This design was run with modified .lib files in place of the original ASAP7 PDK's. Gate delays, capacitances and power were changed (see the excerpt below), so these are not the results of the original ASAP7. The PDK's .lef, .gds and wire RC files are unchanged.

==> src/rtl/e_cycle_ctrl.sv <==
// 6800-style E clock generator and synchronous peripheral cycle sequencer.
// Aligns VPA cycles to E, drives VMA_n and terminates the CPU cycle with DTACK_CPU_n.
`timescale 1ns/1ps

module e_cycle_ctrl #(
  parameter int E_PERIOD  = 10,
  parameter int E_HIGH    = 4,
  parameter int VMA_CNT   = 3,
  parameter int DTACK_CNT = 8
) (
  input  logic       C7M,
  input  logic       RESET,
  input  logic       AS_CPU_n,
  input  logic       VPA_n,
  input  logic [2:0] FC,
  output logic       E,
  output logic       VMA_n,
  output logic       DTACK_CPU_n,
  output logic       BUSY
);

  localparam int CW = $clog2(E_PERIOD);
  localparam logic [CW-1:0] ECNT_LAST  = CW'(E_PERIOD - 1);
  localparam logic [CW-1:0] E_START    = CW'(E_PERIOD - E_HIGH);
  localparam logic [CW-1:0] VMA_AT     = CW'(VMA_CNT);
  localparam logic [CW-1:0] DTACK_AT   = CW'(DTACK_CNT);

  typedef enum logic [1:0] {IDLE, SYNC, VMA, TERM} state_t;

  state_t        state;
  state_t        state_nxt;
  logic [CW-1:0] ecnt;
  logic [CW-1:0] ecnt_nxt;
  logic          as_meta;
  logic          as_s;
  logic          vpa_meta;
  logic          vpa_s;
  logic [2:0]    fc_r;
  logic          vma_nxt;
  logic          dtack_nxt;

  always_ff @(posedge C7M or posedge RESET) begin
    if (RESET) begin
      as_meta  <= 1'b1;
      as_s     <= 1'b1;
      vpa_meta <= 1'b1;
      vpa_s    <= 1'b1;
    end else begin
      as_meta  <= AS_CPU_n;
      as_s     <= as_meta;
      vpa_meta <= VPA_n;
      vpa_s    <= vpa_meta;
    end
  end

  // E is registered from the next count so it lines up exactly with ecnt.
  assign ecnt_nxt = (ecnt == ECNT_LAST) ? '0 : ecnt + 1'b1;

  always_ff @(posedge C7M or posedge RESET) begin
    if (RESET) begin
      ecnt <= '0;
      E    <= 1'b0;
    end else begin
      ecnt <= ecnt_nxt;
      E    <= (ecnt_nxt >= E_START);
    end
  end

  always_ff @(posedge C7M or posedge RESET) begin
    if (RESET) begin
      state       <= IDLE;
      VMA_n       <= 1'b1;
      DTACK_CPU_n <= 1'b1;
      fc_r        <= 3'b000;
    end else begin
      state       <= state_nxt;
      VMA_n       <= vma_nxt;
      DTACK_CPU_n <= dtack_nxt;
      if (state == IDLE && state_nxt == SYNC) begin
        fc_r <= FC;
      end
    end
  end

  // Every path back to IDLE requires as_s high, so a held AS cannot re-trigger.
  always_comb begin
    state_nxt = state;
    vma_nxt   = VMA_n;
    dtack_nxt = DTACK_CPU_n;
    case (state)
      IDLE: begin
        vma_nxt   = 1'b1;
        dtack_nxt = 1'b1;
        if (!as_s && !vpa_s) begin
          state_nxt = SYNC;
        end
      end
      SYNC: begin
        if (as_s) begin
          state_nxt = IDLE;
          vma_nxt   = 1'b1;
          dtack_nxt = 1'b1;
        end else if (ecnt == VMA_AT) begin
          state_nxt = VMA;
          vma_nxt   = (fc_r == 3'b111);
        end
      end
      VMA: begin
        if (as_s) begin
          state_nxt = IDLE;
          vma_nxt   = 1'b1;
          dtack_nxt = 1'b1;
        end else if (ecnt == DTACK_AT) begin
          state_nxt = TERM;
          dtack_nxt = 1'b0;
        end
      end
      TERM: begin
        if (as_s) begin
          state_nxt = IDLE;
          vma_nxt   = 1'b1;
          dtack_nxt = 1'b1;
        end
      end
      default: begin
        state_nxt = IDLE;
        vma_nxt   = 1'b1;
        dtack_nxt = 1'b1;
      end
    endcase
  end

  assign BUSY = (state != IDLE);

endmodule

==> config.mk <==
export PLATFORM = asap7
export DESIGN_NAME = e_cycle_ctrl
export DESIGN_NICKNAME = d
export VERILOG_FILES = /design/src/rtl/e_cycle_ctrl.sv
export SDC_FILE = /design/constraint.sdc
export NUM_CORES = 1
export LEC_CHECK = 0
export BC_NLDM_LIB_FILES = /design/modified/asap7sc7p5t_AO_RVT_FF_nldm_211120.lib /design/modified/asap7sc7p5t_INVBUF_RVT_FF_nldm_220122.lib /design/modified/asap7sc7p5t_OA_RVT_FF_nldm_211120.lib /design/modified/asap7sc7p5t_SIMPLE_RVT_FF_nldm_211120.lib /design/modified/asap7sc7p5t_SEQ_RVT_FF_nldm_220123.lib
export BUFFER_PORTS_ARGS = -buffer_cell BUFx2_ASAP7_75t_R
export CAP_MARGIN = 0
export CORE_MARGIN = 1.5
export CORE_UTILIZATION = 36
export CORNER = BC
export CTS_CLUSTER_DIAMETER = 20
export CTS_CLUSTER_SIZE = 28
export DETAILED_ROUTE_END_ITERATION = 16
export HOLD_SLACK_MARGIN = 2.0
export PLACE_DENSITY = 0.6
export SLEW_MARGIN = 30
export SYNTH_ARGS = -nofsm -noshare
export SYNTH_HDL_FRONTEND = slang
export SYNTH_SLANG_ARGS = --single-unit
==> constraint.sdc <==
# times in ps, capacitances in fF
create_clock -name C7M -period 90 [get_ports C7M]
set_input_delay 9 -clock C7M [delete_from_list [all_inputs] [get_ports C7M]]
set_output_delay 9 -clock C7M [all_outputs]
set_load 5 [all_outputs]
==> asap7_excerpts/config.mk <==
# Some lines of asap7/config.mk
# The design's config.mk overrides what is set with ?=.
export DONT_USE_CELLS          = *x1p*_ASAP7* *xp*_ASAP7*
export DONT_USE_CELLS          += SDF* ICG*
export IO_PLACER_H             ?= M4
export IO_PLACER_V             ?= M5
export MIN_ROUTING_LAYER       ?= M2
export MIN_CLK_ROUTING_LAYER   ?= M4
export MAX_ROUTING_LAYER       ?= M7
==> asap7_excerpts/tech.lef <==
# Some lines of asap7/lef/asap7_tech_1x_201209.lef
LAYER M1
  TYPE ROUTING ;
  DIRECTION VERTICAL ;
  PITCH 0.036 ;
  WIDTH 0.018 ;
END M1
LAYER M2
  TYPE ROUTING ;
  DIRECTION HORIZONTAL ;
  WIDTH 0.018 ;
  PITCH 0.045 0.036 ;
END M2
LAYER M3
  TYPE ROUTING ;
  DIRECTION VERTICAL ;
  PITCH 0.036 ;
  WIDTH 0.018 ;
END M3
LAYER M4
  TYPE ROUTING ;
  DIRECTION HORIZONTAL ;
  PITCH 0.048 ;
  WIDTH 0.024 ;
END M4
LAYER M5
  TYPE ROUTING ;
  DIRECTION VERTICAL ;
  PITCH 0.048 ;
  WIDTH 0.024 ;
END M5
LAYER M6
  TYPE ROUTING ;
  DIRECTION HORIZONTAL ;
  PITCH 0.064 ;
  WIDTH 0.032 ;
END M6
LAYER M7
  TYPE ROUTING ;
  DIRECTION VERTICAL ;
  PITCH 0.064 ;
  WIDTH 0.032 ;
  TYPE ROUTING ;
  DIRECTION VERTICAL ;
END M7
# Some lines of asap7/lef/asap7sc7p5t_28_R_1x_220121a.lef
SITE asap7sc7p5t
  CLASS CORE ;
  SIZE 0.054 BY 0.270 ;
END asap7sc7p5t
==> asap7_excerpts/setRC.tcl <==
# Some lines of asap7/setRC.tcl
# Resistance in kohm and capacitance in fF, per um of wire. Final timing uses extracted values instead.
set_layer_rc -layer M2 -resistance 4.62311E-02 -capacitance 1.84542E-01
set_layer_rc -layer M3 -resistance 3.63251E-02 -capacitance 1.53955E-01
set_layer_rc -layer M4 -resistance 2.03083E-02 -capacitance 1.89434E-01
set_layer_rc -layer M5 -resistance 1.93005E-02 -capacitance 1.71593E-01
set_layer_rc -layer M6 -resistance 1.18619E-02 -capacitance 1.76146E-01
set_layer_rc -layer M7 -resistance 1.25311E-02 -capacitance 1.47030E-01
set_wire_rc -signal -resistance 3.23151E-02 -capacitance 1.73323E-01
set_wire_rc -clock -resistance 5.13971E-02 -capacitance 1.44549E-01
==> asap7_excerpts/modified/cells.lib <==
/* modified .lib: these are not the original PDK's values */
/* An excerpt, not the whole library; the values are the modified ones that the flow read. Cells:
   for some kinds of gate, the type with the most instances after synthesis of the first run. It
   also covers part of the worst setup path after synthesis of the first run. Some of that path's
   arcs have their delay table, with only the index points near the path's slews and loads. Further
   tables are examples, with their first few index points only. All files have the units and
   conditions of the first. Everything else is left out. */
/* /design/modified/asap7sc7p5t_AO_RVT_FF_nldm_211120.lib (modified) */
library (asap7sc7p5t_AO_RVT_FF_nldm_211120) {
  delay_model : table_lookup;
  capacitive_load_unit (1,ff);
  leakage_power_unit : "1pW";
  time_unit : "1ps";
  voltage_unit : "1V";
  input_threshold_pct_fall : 50;
  input_threshold_pct_rise : 50;
  nom_voltage : 0.77;
  output_threshold_pct_fall : 50;
  output_threshold_pct_rise : 50;
  slew_lower_threshold_pct_fall : 10;
  slew_lower_threshold_pct_rise : 10;
  slew_upper_threshold_pct_fall : 90;
  slew_upper_threshold_pct_rise : 90;
  lu_table_template (delay_template_7x7_x1) {
    variable_1 : input_net_transition;
    variable_2 : total_output_net_capacitance;
  }
  cell (AO21x1_ASAP7_75t_R) {
    area : 0.08748;
    leakage_power () {
      value : 34.4463;
    }
    pin (Y) {
      direction : output;
      function : "(A1 * A2) + (B)";
      timing () {
        related_pin : "A1";
        timing_sense : positive_unate;
        timing_type : combinational;
        cell_rise (delay_template_7x7_x1) {
          index_1 ("5, 10");
          index_2 ("0.72, 1.44, 2.88");
          values ( \
            "9.96746, 11.8062, 15.0998", \
            "10.6772, 12.519, 15.8081" \
          );
        }
      }
    }
    pin (A1) {
      direction : input;
      capacitance : 0.644808;
    }
    pin (A2) {
      direction : input;
      capacitance : 0.65954;
    }
    pin (B) {
      direction : input;
      capacitance : 0.659842;
    }
  }
}
/* /design/modified/asap7sc7p5t_INVBUF_RVT_FF_nldm_220122.lib (modified) */
library (asap7sc7p5t_INVBUF_RVT_FF_nldm_211120) {
  lu_table_template (delay_template_7x7_x1) {
    variable_1 : input_net_transition;
    variable_2 : total_output_net_capacitance;
  }
  power_lut_template (power_template_7x7_x1) {
    variable_1 : input_transition_time;
    variable_2 : total_output_net_capacitance;
  }
  cell (BUFx12f_ASAP7_75t_R) {
    area : 0.26244;
    leakage_power () {
      value : 234.837;
    }
    pin (Y) {
      direction : output;
      function : "A";
      timing () {
        related_pin : "A";
        timing_sense : positive_unate;
        timing_type : combinational;
        cell_rise (delay_template_7x7_x1) {
          index_1 ("10, 20");
          index_2 ("5.76, 11.52");
          values ( \
            "7.04375, 8.02706", \
            "8.3625, 9.35715" \
          );
        }
      }
    }
    pin (A) {
      direction : input;
      capacitance : 2.13343;
    }
  }
  cell (INVx1_ASAP7_75t_R) {
    area : 0.04374;
    leakage_power () {
      value : 24.7883;
    }
    pin (Y) {
      direction : output;
      function : "!A";
      timing () {
        related_pin : "A";
        timing_sense : negative_unate;
        timing_type : combinational;
        cell_rise (delay_template_7x7_x1) {
          index_1 ("5, 10");
          index_2 ("0.72, 1.44");
          values ( \
            "2.67699, 3.69488", \
            "3.4388, 4.56165" \
          );
        }
      }
      internal_power () {
        related_pin : "A";
        rise_power (power_template_7x7_x1) {
          index_1 ("5, 10");
          index_2 ("0.72, 1.44, 2.88");
          values ( \
            "0.0827404, 0.085215, 0.0872454", \
            "0.0796648, 0.0811541, 0.0826614" \
          );
        }
      }
    }
    pin (A) {
      direction : input;
      capacitance : 0.615344;
    }
  }
}
/* /design/modified/asap7sc7p5t_OA_RVT_FF_nldm_211120.lib (modified) */
library (asap7sc7p5t_OA_RVT_FF_nldm_211120) {
  lu_table_template (delay_template_7x7_x1) {
    variable_1 : input_net_transition;
    variable_2 : total_output_net_capacitance;
  }
  cell (OA21x2_ASAP7_75t_R) {
    area : 0.10206;
    leakage_power () {
      value : 69.8519;
    }
    pin (Y) {
      direction : output;
      function : "(A1 * B) + (A2 * B)";
      timing () {
        related_pin : "A1";
        timing_sense : positive_unate;
        timing_type : combinational;
        cell_rise (delay_template_7x7_x1) {
          index_1 ("5, 10");
          index_2 ("1.44, 2.88, 5.76");
          values ( \
            "10.2571, 11.9166, 14.7594", \
            "11.2155, 12.8755, 15.716" \
          );
        }
      }
    }
    pin (A1) {
      direction : input;
      capacitance : 0.643091;
    }
    pin (A2) {
      direction : input;
      capacitance : 0.67443;
    }
    pin (B) {
      direction : input;
      capacitance : 0.661774;
    }
  }
}
/* /design/modified/asap7sc7p5t_SIMPLE_RVT_FF_nldm_211120.lib (modified) */
library (asap7sc7p5t_SIMPLE_RVT_FF_nldm_250407) {
  lu_table_template (delay_template_7x7) {
    variable_1 : input_net_transition;
    variable_2 : total_output_net_capacitance;
  }
  power_lut_template (power_template_7x7) {
    variable_1 : input_transition_time;
    variable_2 : total_output_net_capacitance;
  }
  cell (AND4x1_ASAP7_75t_R) {
    area : 0.10206;
    cell_leakage_power : 25.5566;
    leakage_power () {
      value : 25.5566;
    }
    pin (Y) {
      direction : output;
      function : "(A * B * C * D)";
      timing () {
        related_pin : "B";
        timing_sense : positive_unate;
        timing_type : combinational;
        cell_rise (delay_template_7x7) {
          index_1 ("5, 10, 20");
          index_2 ("0.72, 1.44, 2.88");
          values ( \
            "18.3016, 20.9055, 25.2568", \
            "19.1233, 21.7206, 26.0693", \
            "20.8951, 23.4869, 27.8359" \
          );
        }
      }
      timing () {
        related_pin : "D";
        timing_sense : positive_unate;
        timing_type : combinational;
        cell_rise (delay_template_7x7) {
          index_1 ("5, 10");
          index_2 ("0.72, 1.44, 2.88");
          values ( \
            "19.3866, 21.985, 26.3429", \
            "19.9238, 22.5198, 26.8722" \
          );
        }
      }
    }
    pin (A) {
      direction : input;
      capacitance : 0.644438;
    }
    pin (B) {
      direction : input;
      capacitance : 0.601582;
    }
    pin (C) {
      direction : input;
      capacitance : 0.599869;
    }
    pin (D) {
      direction : input;
      capacitance : 0.617455;
    }
  }
  cell (NAND2x1_ASAP7_75t_R) {
    area : 0.08748;
    cell_leakage_power : 31.3998;
    leakage_power () {
      value : 31.3998;
    }
    pin (Y) {
      direction : output;
      function : "(!A) + (!B)";
      timing () {
        related_pin : "A";
        timing_sense : negative_unate;
        timing_type : combinational;
        cell_rise (delay_template_7x7) {
          index_1 ("5, 10, 20");
          index_2 ("0.72, 1.44, 2.88");
          values ( \
            "5.04071, 6.34218, 8.87204", \
            "6.10609, 7.41533, 9.96242", \
            "7.9913, 9.54908, 12.1966" \
          );
        }
      }
      internal_power () {
        related_pin : "B";
        rise_power (power_template_7x7) {
          index_1 ("5, 10, 20");
          index_2 ("0.72, 1.44, 2.88");
          values ( \
            "0.222733, 0.243519, 0.262538", \
            "0.203146, 0.22118, 0.242156", \
            "0.196221, 0.20701, 0.221484" \
          );
        }
      }
    }
    pin (A) {
      direction : input;
      capacitance : 1.15451;
    }
    pin (B) {
      direction : input;
      capacitance : 1.15619;
    }
  }
  cell (NOR2x1_ASAP7_75t_R) {
    area : 0.08748;
    cell_leakage_power : 21.1015;
    leakage_power () {
      value : 21.1015;
    }
    pin (Y) {
      direction : output;
      function : "(!A * !B)";
      timing () {
        related_pin : "A";
        timing_sense : negative_unate;
        timing_type : combinational;
        cell_rise (delay_template_7x7) {
          index_1 ("5, 10");
          index_2 ("0.72, 1.44");
          values ( \
            "6.31528, 8.07355", \
            "7.44964, 9.26403" \
          );
        }
      }
    }
    pin (A) {
      direction : input;
      capacitance : 1.20928;
    }
    pin (B) {
      direction : input;
      capacitance : 1.22565;
    }
  }
  cell (OR3x1_ASAP7_75t_R) {
    area : 0.08748;
    cell_leakage_power : 54.605;
    leakage_power () {
      value : 54.605;
    }
    pin (Y) {
      direction : output;
      function : "(A) + (B) + (C)";
      timing () {
        related_pin : "C";
        timing_sense : positive_unate;
        timing_type : combinational;
        cell_rise (delay_template_7x7) {
          index_1 ("10, 20");
          index_2 ("0.72, 1.44");
          values ( \
            "8.81202, 10.3083", \
            "10.4649, 11.9822" \
          );
        }
      }
    }
    pin (A) {
      direction : input;
      capacitance : 0.607936;
    }
    pin (B) {
      direction : input;
      capacitance : 0.570264;
    }
    pin (C) {
      direction : input;
      capacitance : 0.601029;
    }
  }
  cell (TIEHIx1_ASAP7_75t_R) {
    area : 0.04374;
    cell_leakage_power : 0.33729;
    leakage_power () {
      value : 0.33729;
    }
    pin (H) {
      direction : output;
      function : "1";
    }
  }
  cell (XNOR2x2_ASAP7_75t_R) {
    area : 0.16038;
    cell_leakage_power : 104.968;
    leakage_power () {
      value : 104.968;
    }
    pin (Y) {
      direction : output;
      function : "(A * B) + (!A * !B)";
      timing () {
        related_pin : "A";
        timing_sense : non_unate;
        timing_type : combinational;
        cell_rise (delay_template_7x7) {
          index_1 ("5, 10");
          index_2 ("1.44, 2.88, 5.76");
          values ( \
            "12.0265, 13.3416, 15.7026", \
            "12.6966, 14.0148, 16.3735" \
          );
        }
      }
    }
    pin (A) {
      direction : input;
      capacitance : 1.09306;
    }
    pin (B) {
      direction : input;
      capacitance : 1.02448;
    }
  }
}
/* /design/modified/asap7sc7p5t_SEQ_RVT_FF_nldm_220123.lib (modified) */
library (asap7sc7p5t_SEQ_RVT_FF_nldm_220123) {
  lu_table_template (delay_template_7x7) {
    variable_1 : input_net_transition;
    variable_2 : total_output_net_capacitance;
  }
  power_lut_template (passive_power_template_7x1) {
    variable_1 : input_transition_time;
  }
  cell (DFFASRHQNx1_ASAP7_75t_R) {
    area : 0.37908;
    leakage_power () {
      value : 120.123;
    }
    pin (QN) {
      direction : output;
      function : "IQN";
      timing () {
        related_pin : "CLK";
        timing_sense : non_unate;
        timing_type : rising_edge;
        cell_rise (delay_template_7x7) {
          index_1 ("5, 10");
          index_2 ("1.44, 2.88");
          values ( \
            "25.9045, 29.6355", \
            "26.8806, 30.6134" \
          );
        }
      }
    }
    pin (CLK) {
      direction : input;
      capacitance : 0.518247;
      internal_power () {
        when : "(!D * !RESETN * !SETN * !QN)";
        rise_power (passive_power_template_7x1) {
          index_1 ("5, 10, 20");
          values ( \
            "0.18732, 0.18461, 0.181984" \
          );
        }
      }
    }
    pin (D) {
      direction : input;
      capacitance : 0.642132;
    }
    pin (RESETN) {
      direction : input;
      capacitance : 0.826996;
    }
    pin (SETN) {
      direction : input;
      capacitance : 1.19939;
    }
    ff (IQN,IQNN) {
      clear : "!SETN";
      clocked_on : "CLK";
      next_state : "!D";
      preset : "!RESETN";
    }
  }
}
Results with the modified .lib:
=== Yosys cells after proc, flatten, opt, wreduce, memory -nomap -nowiden ===
Cells that the tools add are included.

* Flip-flop bits (word level): 16
* Bits in latches: 0
* Memory bits (writable): 0
* ROM bits: 0
* Input port bits: 7
* Output and inout bits: 4
* Memories: 0

* $add $sub $neg: 1
* Multiply operators: 0
* Divide/modulo/power cells: 0
* $lt $le $gt $ge: 1
* Eq/ne operators: 12
* Shift operators: 0
* Multiplexer cells: 15
* Bitwise operators: 0
* Reduce and logical (&&, ||, !) cells: 10

{| class="wikitable"
|+ Operators with widths
! operator !! count
|-
| 2-bit two-way mux || 6
|-
| 4-bit == test (second input constant) || 2
|-
| 2-bit one-hot mux with 4 select lines || 1
|-
| 3-bit inequality test (second input constant) || 2
|-
| 1-bit one-hot mux with 3 select lines || 2
|-
| 1-bit two-way mux || 5
|-
| 4-bit by 1-bit adder with 4-bit output (second input constant) || 1
|-
| 2-bit by 1-bit == test with 1-bit output (second input constant) || 2
|-
| 2-bit == test (second input constant) || 2
|-
| 4-bit by 2-bit == test with 1-bit output (second input constant) || 1
|-
| 4-bit by 3-bit greater-or-equal comparator with 1-bit output (second input constant) || 1
|-
| 4-bit two-way mux || 1
|-
| 2-bit by 1-bit inequality test with 1-bit output (second input constant) || 2
|-
| 2-bit AND reduction || 2
|-
| 2-bit OR reduction || 2
|-
| 3-bit == test (second input constant) || 1
|-
| 1-bit logical AND || 2
|-
| 1-bit logical NOT || 2
|-
| 2-bit logical NOT || 1
|-
| 2-bit nonzero test || 1
|}

=== Longest topological paths before layout ===
Gate-level depths: netlist of the first run.

* Depth in word-level cells: 6
* Mapped depth: 6

=== Worst setup path before layout of the first run ===
OpenSTA, ideal clock, no wires.

* Path type: register to register
* Start: register ecnt[0]
* End: register state[0]
* Setup time: 9.5 ps
* Arrival time: 86.7 ps
* Required time: 80.5 ps
* Setup slack: -6.2 ps
* Cell stages (with the launch flop): 5
* Clock period less this slack: 96.2 ps
* Cell sequence: DFFASRHQNx1 BUFx12f AND4x1 OR3x1 AND4x1

* Longest elaborated chain between the ends: 4
* Elaborated cells between the ends (all ways): 7
* Those cells by class: eq/ne (2); mux (5)

{| class="wikitable"
|+ Ends and longest elaborated chain
! what !! RTL line !! RTL
|-
| from (decl) || 32 || <nowiki>logic [CW-1:0] ecnt;</nowiki>
|-
| from (signal assigned) || 64 || <nowiki>ecnt <= ecnt_nxt;</nowiki>
|-
| 4-bit == test / 4-bit by 2-bit == test with 1-bit output (equally long branches) || 113, 103 ||
|-
| 2-bit two-way mux (on tied branches) || 113, 103 ||
|-
| 2-bit two-way mux (on tied branches) || 109, 99 ||
|-
| 2-bit one-hot mux with 4 select lines (*) || 90 || <nowiki>case (state)</nowiki>
|-
| named net state_nxt[0] || 31 || <nowiki>state_t state_nxt;</nowiki>
|-
| to (signal assigned) || 76 || <nowiki>state <= state_nxt;</nowiki>
|-
| to (decl) || 30 || <nowiki>state_t state;</nowiki>
|}

The timed path passes the listed nets; every way through them passes the cells marked *.
A chain may end at the register's enable or synchronous reset.

=== Worst setup path in the final report of the first run ===
Ends and elaborated chain as after synthesis.

=== Cells and area after synthesis of the first run, for the excerpt's cell types ===
{| class="wikitable"
|+ Instances and area
! cell type !! count !! area (sq um)
|-
| DFFASRHQNx1 || 16 || 6.065
|-
| INVx1 || 14 || 0.612
|-
| NAND2x1 || 7 || 0.612
|-
| OR3x1 || 7 || 0.612
|-
| OA21x2 || 6 || 0.612
|-
| AND4x1 || 4 || 0.408
|-
| AO21x1 || 4 || 0.350
|-
| BUFx12f || 2 || 0.525
|-
| NOR2x1 || 2 || 0.175
|-
| XNOR2x2 || 1 || 0.160
|-
| TIEHIx1 || 1 || 0.044
|-
| types not in the excerpt (8) || 10 || 1.035
|-
| total || 74 || 11.212
|}

=== Slew, load and delay along the worst setup path after synthesis of the first run ===
OpenSTA, ideal clock, no wires.

* Path type: register to register
* Launch clock arrival: 0.0 ps

{| class="wikitable"
|+ Arcs
! cell type !! pins !! transitions !! slew at the input (ps) !! output load (fF) !! cell delay (ps) !! output arrival (ps)
|-
| DFFASRHQNx1 || CLK->QN || rise->rise || 0.0 || 2.78 || 28.4 || 28.4
|-
| BUFx12f || A->Y || rise->rise || 17.1 || 6.83 || 8.2 || 36.6
|-
| AND4x1 || D->Y || rise->rise || 4.2 || 1.74 || 22.8 || 59.4
|-
| OR3x1 || C->Y || rise->rise || 14.8 || 0.60 || 9.4 || 68.7
|-
| AND4x1 || B->Y || rise->rise || 4.6 || 0.64 || 18.0 || 86.7
|}

* Arrival time: 86.7 ps
* Required time: 80.5 ps
* Setup slack: -6.2 ps

Results with the modified .lib:
==> flow_summary.yaml, run 1 <==
power:
  powerDensity_nw_per_um2: 21400
  p_leak_uw: 0.00485
  total_power_uw: 343
  vdd_drop_max_uv: 8210
synth:
  syn_inst: 74
  synth.area.top_cells: "DFFASRHQNx1 (54%), INVx1 (5.5%), NAND2x1 (5.5%), OA21x2 (5.5%), OR3x1 (5.5%)"
  yosysWarnings: 1
  synth-seq-area-share_pct: 54.1
  synth_area_leader_cell: "DFFASRHQNx1"
  synth_cell_types: 19
  ys_ff_latch: 16
  synth_area_um2: 11.2
  synth_top_area_share_pct: 54.1
  synth.avg_cell_area_um2: 0.152
die:
  row_count: 20
  fp.dieH_um: 8.58
  die_w_um: 8.58
  initial_core_util_pct: 37.3
  ioPinCount: 11
  core_um2: 30.0
  dieArea_um2: 73.6
layout:
  nets: 137
  diodes: 0
  drive_gt1_share_pct: 43.4
  area_growth_pct: 43.0
  postLayoutCellArea_um2: 16.0
worst_setup_path:
  critPathKind: "flip-flop to flip-flop"
  crit_buf_inv: 1
  path_cells: "BUFx3, AND4x1, OR3x1, AND4x1"
  startpoint_type: "flip-flop"
  end_kind: "flip-flop"
  r2r_cells: 4
  cp.depth: 4
  worstPathRequired_ps: 98
  cp-startpoint: "ecnt[0]$_DFF_PP0_"
  arrival_ps: 98
  path_delay_family: "simple AND/OR/NAND/NOR gates"
  critPathMaxStageDelay_ps: 25
  cp_common_cell: "AND4x1"
  r2r_start: "ecnt[0]$_DFF_PP0_"
  cp_max_fo: 4
  slowest_stage: "DFFASRHQNx1"
clock_network:
  cts_sinks: 16
  clk_latency_ps: 17
  clk_pin_slew_worst_paths_ps: 12
  cts-root-buf: "BUFx2"
  cts_tree: "done"
  cts_buffer_depth: 2
  cts_max_level: 1
  numCtsBuffers: 3
drt:
  wl_per_cell_um: 1.11
  drt-initial-drc-count: 16
  drc: 0
  routed_wirelength_um: 188
  viasPerCell: 4.74
  ant_nets: 0
  firstDrtPassIters: 2
  vias: 801
grt:
  grt_pass1_wl_um: 316
  overflow: 0
  track_usage_pct: 3.26
  grt_pass1_vias: 801
  grt_max_degree: 15
sta:
  rsz0062_at_grt: "yes"
  post-route-period-util_pct: 99.8
  fmax_ghz: 11.1
  slew_headroom_pct: 83.6
  setup_viol: 0
  drv_slew: 0
  worst_slew_pin_slew_ps: 52.5
  final.setup.worst_slack_ps: 0.224
  fin_skew_ps: 1.34
  finalHoldViolCount: 0
  period_needed_ps: 89.8
placement:
  placed_cell_area_um2: 14.7
  routabilityCongestion: 0.465
  portBuffers: 10
  dp_slack_ps: -3.13
  post-dp-hpwl_um: 148
outcome:
  run_status: "finished clean"
flow_run:
  max_cap_viol_count: 0
min_path:
  hp-class: "input port to async pin"
through the flow:
step	hold slack, ps	util, %	TNS [ps]	std cells
global placement	8.42	48.9	-2.81	153
floorplan	2.62	-	-13.4	89
detailed placement	8.46	48.9	-4.91	153
global route	2.32	53.4	-2.19	169
finish	2.02	53.4	0	169
CTS	2.38	53.5	0	170
synthesized netlist by cell type:
cell         count
BUFx2            2
BUFx12f          2
AOI21x1          1
AO21x1           4
NOR2x1           2
DFFASRHQNx1     16
AO221x1          1
AND4x1           4
BUFx3            1
OR3x1            7
TIEHIx1          1
NOR2x2           1
NAND2x1          7
OR4x1            1
AO32x1           1
INVx1           14
AND3x1           2
XNOR2x2          1
OA21x2           6
registers in the layout, summed over array words and instances, names as in the netlist:
name	flops
ecnt	4
fc_r	3
state	2
DTACK_CPU_n	1
E	1
VMA_n	1
as_meta	1
as_s	1
vpa_meta	1
vpa_s	1
final timing paths:
kind,slack [ps],end
max,0.2,state[0]$_DFF_PP0_
min,2,fc_r[0]$_DFFE_PP0P_
max reg2reg,0.2,state[0]$_DFF_PP0_
min reg2reg,18,as_s$_DFF_PP1_
max in group asynchronous,62,ecnt[3]$_DFF_PP0_
min in group C7M,6,fc_r[0]$_DFFE_PP0P_
power by group:
| part | internal, uW | leakage (uW) | total [uW] | switching [uW] |
|---|---|---|---|---|
| clock network | 48.8 | 0.000117 | 136 | 86.9 |
| logic | 29.6 | 0.00351 | 69.5 | 40.0 |
| registers | 130 | 0.00122 | 138 | 8.27 |
| total | 208 | 0.00485 | 343 | 135 |
layout make-up:
class | instances | area [um^2]
clock buffer | 4 | 0.365
fill | 158 | 14.0
inverter | 14 | 0.642
multi-input combinational | 38 | 3.79
sequential | 16 | 6.07
tap | 40 | 1.17
tie | 16 | 0.700
timing repair buffer | 41 | 3.31
repair_timing:
action / 4_1_cts / 5_1_grt
gates resized for setup: 0 / 1
hold endpoints to repair: 5 / 0
setup buffers: 4 / 1
endpoints found under the setup margin: 2 / 5
pin swaps: 4 / 10
hold buffers: 9 / 0
routing by layer:
metal  global-route usage, %  wire, um  share of wire, %  vias to the layer above
M4                      1.41        10               5.3                       10
M6                         0         0                 0                        0
M5                      1.59         8               4.3                        0
M3                      6.82       100                53                       26
M1                         -         -                 -                      331
M7                         0         0                 0                        -
M2                      6.07        69                37                      434
cell families (layout without fill, tap and decap cells):
logic type	after synthesis	count (layout)	share of synthesized area, %
XOR/XNOR	1	1	1.43
buffers and inverters	19	59	12.2
AND/OR/NAND/NOR	24	24	19.9
AO/OA/AOI/OAI	13	13	12.0
flip-flops	16	16	54.1
other	1	16	0.390
cells in the final DEF, fill, tap and decap left out, types with 2 or more instances in the layout:
cell type    count
AND3x1           2
DFFASRHQNx1     16
NOR2x1           2
INVx2            2
BUFx2           22
OA21x2           6
NAND2x1          6
INVx1           12
OR3x1            7
BUFx3           22
AO21x1           4
TIEHIx1         16
AND4x1           4
Power figures use the tool's default switching activity.
==> run 2, diff against run 1 <==
SETUP_SLACK_MARGIN = 40.0   (was not set)
Results with the modified .lib:
==> run 2 against run 1 <==
The flow now finishes with violations (negative setup slack). Sequential power about the same. Non-clock buffer count increased by 10. Power increased by 1.1%. First-iteration DRC count increased by 130%. Clock-buffer cell count unchanged. Clock power about the same. Worst setup slack got worse by 0.82 ps. Die area unchanged. Worst hold slack improved by 3.4 ps. Critical endpoint unchanged. Highest routed layer unchanged.
==> flow_summary.yaml, run 2 (same netlist as run 1, synthesis figures left out) <==
sta:
  fin_skew_ps: 1.27
  fmax_ghz: 11.0
  post-route-period-util_pct: 101
  finalHoldViolCount: 0
  timing.hold.ws_ps: 5.46
  rsz0062_at_grt: "yes"
  period_needed_ps: 90.6
  setup_viol: 1
  slew_headroom_pct: 85.3
  worst_slew_pin_slew_ps: 47.1
  final.setup.worst_slack_ps: -0.595
  drv_slew: 0
layout:
  area_growth_pct: 55.5
  final_cell_mix: "BUFx3 (27), BUFx2 (19), DFFASRHQNx1 (16), TIEHIx1 (16), INVx1 (12)"
  reg_top3: "ecnt: 4 flops, fc_r: 3 flops, state: 2 flops"
  fillCellCount: 167
  drive_gt1_share_pct: 48.9
  seq_area_um2: 6.07
  diodes: 0
  multi_input_area_um2: 3.86
  stdcell_count: 179
  nets: 147
  top_register: "ecnt"
  largest_register_ffs: 4
  layout_commonest_cell: "BUFx3"
die:
  dieArea_um2: 73.6
  die_w_um: 8.58
  ioPinCount: 11
  row_count: 20
  core_um2: 30.0
  fp.dieH_um: 8.58
  initial_core_util_pct: 37.3
power:
  total_power_uw: 347
  vdd_drop_max_uv: 8940
  p_leak_uw: 0.00583
  powerDensity_nw_per_um2: 19900
worst_setup_path:
  startpoint_type: "flip-flop"
  worstPathRequired_ps: 98
  critPathKind: "flip-flop to flip-flop"
  arrival_ps: 99
  end_kind: "flip-flop"
  cp_max_fo: 4
clock_network:
  cts_tree: "done"
  cts-root-buf: "BUFx2"
  cts_max_level: 1
  cts_buffer_depth: 2
  clk_pin_slew_worst_paths_ps: 12
  numCtsBuffers: 3
  cts_sinks: 16
  clk_latency_ps: 17
placement:
  portBuffers: 10
  routabilityCongestion: 0.468
  post-dp-hpwl_um: 146
  placedCellCount: 154
outcome:
  run_status: "finished, violations left"
  violations: "negative setup slack"
flow_run:
  max_cap_viol_count: 0
min_path:
  hp-class: "input port to async pin"
grt:
  grt_max_degree: 13
  grt_pass1_wl_um: 345
  track_usage_pct: 3.58
  grt_pass1_vias: 865
  overflow: 0
drt:
  drt-initial-drc-count: 37
  ant_nets: 0
  viasPerCell: 4.74
  vias: 849
  routed_wirelength_um: 213
  wl_per_cell_um: 1.19
  firstDrtPassIters: 2
  drc: 0
[run 2: per-layer routing]
layer	track usage [%]	routed length (um)
M2	6.95	79
M3	7.47	112
M4	1.14	11
M5	1.87	9
M6	0	0
M7	0	0
[run 2: area by class of cell]
class	instances	area share [%]
flip-flops and latches	16	34.8
repair buffers	51	26.6
multi-input cells	38	22.2
well taps	40	6.69
tie cells	16	4.01
inverters	14	3.68
clock buffers	4	2.09
[run 2: per-stage QoR]
step | setup TNS (ps) | instance area [um^2] | setup slack, ps | utilization, %
2_1_floorplan | -13.4 | 11.8 | -4.00 | -
3_3_place_gp | -0.109 | 14.8 | -0.109 | 49.2
3_5_place_dp | -3.37 | 14.8 | -1.78 | 49.2
4_1_cts | -0.0325 | 16.5 | -0.0325 | 55.0
5_1_grt | -8.06 | 17.4 | -3.84 | 58.1
6_report | -0.595 | 17.4 | -0.595 | 58.1
[run 2: final timing paths]
| kind | start | end | slack (ps) | cells past startpoint |
|---|---|---|---|---|
| setup / recovery | ecnt[0]$_DFF_PP0_ | state[0]$_DFF_PP0_ | -0.6 | 4 |
| hold / removal | RESET | fc_r[0]$_DFFE_PP0P_ | 5 | 3 |
| setup reg to reg | ecnt[0]$_DFF_PP0_ | state[0]$_DFF_PP0_ | -0.6 | 4 |
| hold reg to reg | vpa_meta$_DFF_PP1_ | vpa_s$_DFF_PP1_ | 19 | 1 |
| max in group asynchronous | RESET | ecnt[3]$_DFF_PP0_ | 59 | 4 |
| min in group C7M | FC[1] | fc_r[1]$_DFFE_PP0P_ | 6 | 3 |
[run 2: report_power, final]
group | internal, uW | switching, uW | leakage (uW)
clock network | 48.8 | 85.9 | 0.000117
logic | 32.8 | 41.5 | 0.00449
registers | 130 | 8.10 | 0.00122
total | 211 | 136 | 0.00583
[run 2: what timing repair did]
action | 4_1_cts | 5_1_grt
hold buffers | 10 | 0
setup buffers | 5 | 6
setup endpoints to repair | 15 | 15
gates resized for setup | 8 | 7
cloned | 0 | 0
endpoints found under the hold margin | 9 | 0
pin swaps | 14 | 7
[run 2: worst max-delay path: stages (launching register included)]
cell,delay (ps)
DFFASRHQNx1,27
BUFx3,9
AND4x1,20
OR3x1,8
AND4x1,18
==> run 3, diff against run 2 <==
CORE_ASPECT_RATIO = 1.25   (was not set)
Results with the modified .lib:
==> run 3 against run 2 <==
The flow still finishes with violations (negative setup slack). Sequential power about the same. Global-route usage about the same. Power about the same. Non-clock buffer count decreased by 4. Worst setup slack got worse by 0.23 ps. Clock skew about the same. Combinational power about the same. Largest power group unchanged.
==> flow_summary.yaml, run 3 (same netlist as run 1, synthesis figures left out) <==
grt:
  grt_max_degree: 10
  grt_pass1_vias: 852
  overflow: 0
  grt_pass1_wl_um: 353
  track_usage_pct: 3.61
die:
  dieArea_um2: 73.8
  core_um2: 29.5
  initial_core_util_pct: 38.0
  row_count: 22
  fp.dieH_um: 9.24
  die_w_um: 7.99
  ioPinCount: 11
clock_network:
  clk_latency_ps: 17
  cts-root-buf: "BUFx2"
  clk_pin_slew_worst_paths_ps: 11
  cts_max_level: 1
  numCtsBuffers: 3
  cts_tree: "done"
  cts_sinks: 16
  cts_buffer_depth: 2
layout:
  largest_register_ffs: 4
  drive_gt1_share_pct: 46.7
  nets: 143
  utilization_pct: 57.4
  top_register: "ecnt"
  area_growth_pct: 51.1
  stdcell_count: 179
  diodes: 0
  layout_commonest_cell: "BUFx3"
  reg_top3: "ecnt: 4 flops, fc_r: 3 flops, state: 2 flops"
  final_cell_mix: "BUFx3 (27), BUFx2 (19), DFFASRHQNx1 (16), TIEHIx1 (16), INVx1 (12)"
worst_setup_path:
  end_kind: "flip-flop"
  r2r_cells: 5
  critPathKind: "flip-flop to flip-flop"
  cp_max_fo: 4
  arrival_ps: 104
  startpoint_type: "flip-flop"
  worstPathRequired_ps: 103
outcome:
  run_status: "finished, violations left"
  violations: "negative setup slack"
sta:
  setup_viol: 1
  post-route-period-util_pct: 101
  setup_tns_ps: -0.827
  slew_headroom_pct: 88.5
  period_needed_ps: 90.8
  drv_slew: 0
  rsz0062_at_grt: "yes"
  fmax_ghz: 11.0
  timing.hold.ws_ps: 4.04
  worst_slew_pin_slew_ps: 36.8
  fin_skew_ps: 1.23
  final.setup.worst_slack_ps: -0.827
  finalHoldViolCount: 0
drt:
  wl_per_cell_um: 1.11
  drc: 0
  routed_wirelength_um: 198
  ant_nets: 0
  vias: 851
  viasPerCell: 4.75
  drt-initial-drc-count: 17
  firstDrtPassIters: 3
placement:
  post-dp-hpwl_um: 149
  portBuffers: 10
  routabilityCongestion: 0.512
  placedCellCount: 158
  dp_slack_ps: -0.827
flow_run:
  max_cap_viol_count: 0
power:
  powerDensity_nw_per_um2: 20500
  p_leak_uw: 0.00549
  vdd_drop_max_uv: 9190
min_path:
  hp-class: "input port to async pin"
[run 3: changes by cell type in the layout (fill, tap and decap cells not counted), sizes merged]
cell,delta
BUF,-4
[run 3: report_power, final]
group          switching, uW  leakage [uW]  total, uW  internal (uW)
sequential              8.14       0.00122        138            130
clock                   86.2      0.000117        135           48.8
combinational           41.6       0.00415       74.3           32.7
[run 3: layout make-up]
class                           count  area, um^2
Clock buffer                        4       0.365
Fill cell                         170        12.6
Inverter                           14       0.642
Multi-Input combinational cell     38        3.81
Sequential cell                    16        6.07
Tap cell                           44        1.28
Tie cell                           16       0.700
Timing Repair Buffer               47        4.08
[run 3: path summary, 6_finish.rpt]
| path | from | end | slack, ps |
|---|---|---|---|
| worst max-delay path | ecnt[0]$_DFF_PP0_ | VMA_n$_DFFE_PP1P_ | -0.8 |
| worst min-delay path | RESET | state[0]$_DFF_PP0_ | 4 |
| worst max register to register | ecnt[0]$_DFF_PP0_ | VMA_n$_DFFE_PP1P_ | -0.8 |
| worst min register to register | vpa_meta$_DFF_PP1_ | vpa_s$_DFF_PP1_ | 19 |
| max in group asynchronous | RESET | ecnt[0]$_DFF_PP0_ | 62 |
| min in group C7M | FC[1] | fc_r[1]$_DFFE_PP0P_ | 6 |
[run 3: metal layers]
metal	share of wire [%]	vias to the layer above	routed length [um]	GRT usage (%)
M1	-	343	-	-
M2	35	464	69	6.89
M3	55	36	108	7.57
M4	6.6	8	13	1.36
M5	3.0	0	6	1.71
M6	0	0	0	0
M7	0	-	0	0
[run 3: worst max-delay path: stages (launching register included)]
cell	delay, ps
DFFASRHQNx1	24
BUFx3	8
NOR2x2	7
AND4x1	19
AND4x1	20
NOR2x1	8
[run 3: through the flow]
| stage | total power (uW) | cell area [um^2] |
|---|---|---|
| after floorplan | 182 | 11.8 |
| after global placement | 204 | 14.9 |
| after detailed placement | 205 | 14.9 |
| after CTS | 349 | 16.7 |
| after global routing | 361 | 16.9 |
| final | 347 | 16.9 |
[run 3: repair_timing]
action | in CTS | in global routing
hold buffers | 10 | 0
endpoints found under the setup margin | 15 | 15
gates resized for setup | 7 | 4
setup buffers | 6 | 1
hold endpoints to repair | 13 | 0
pin swaps | 15 | 5
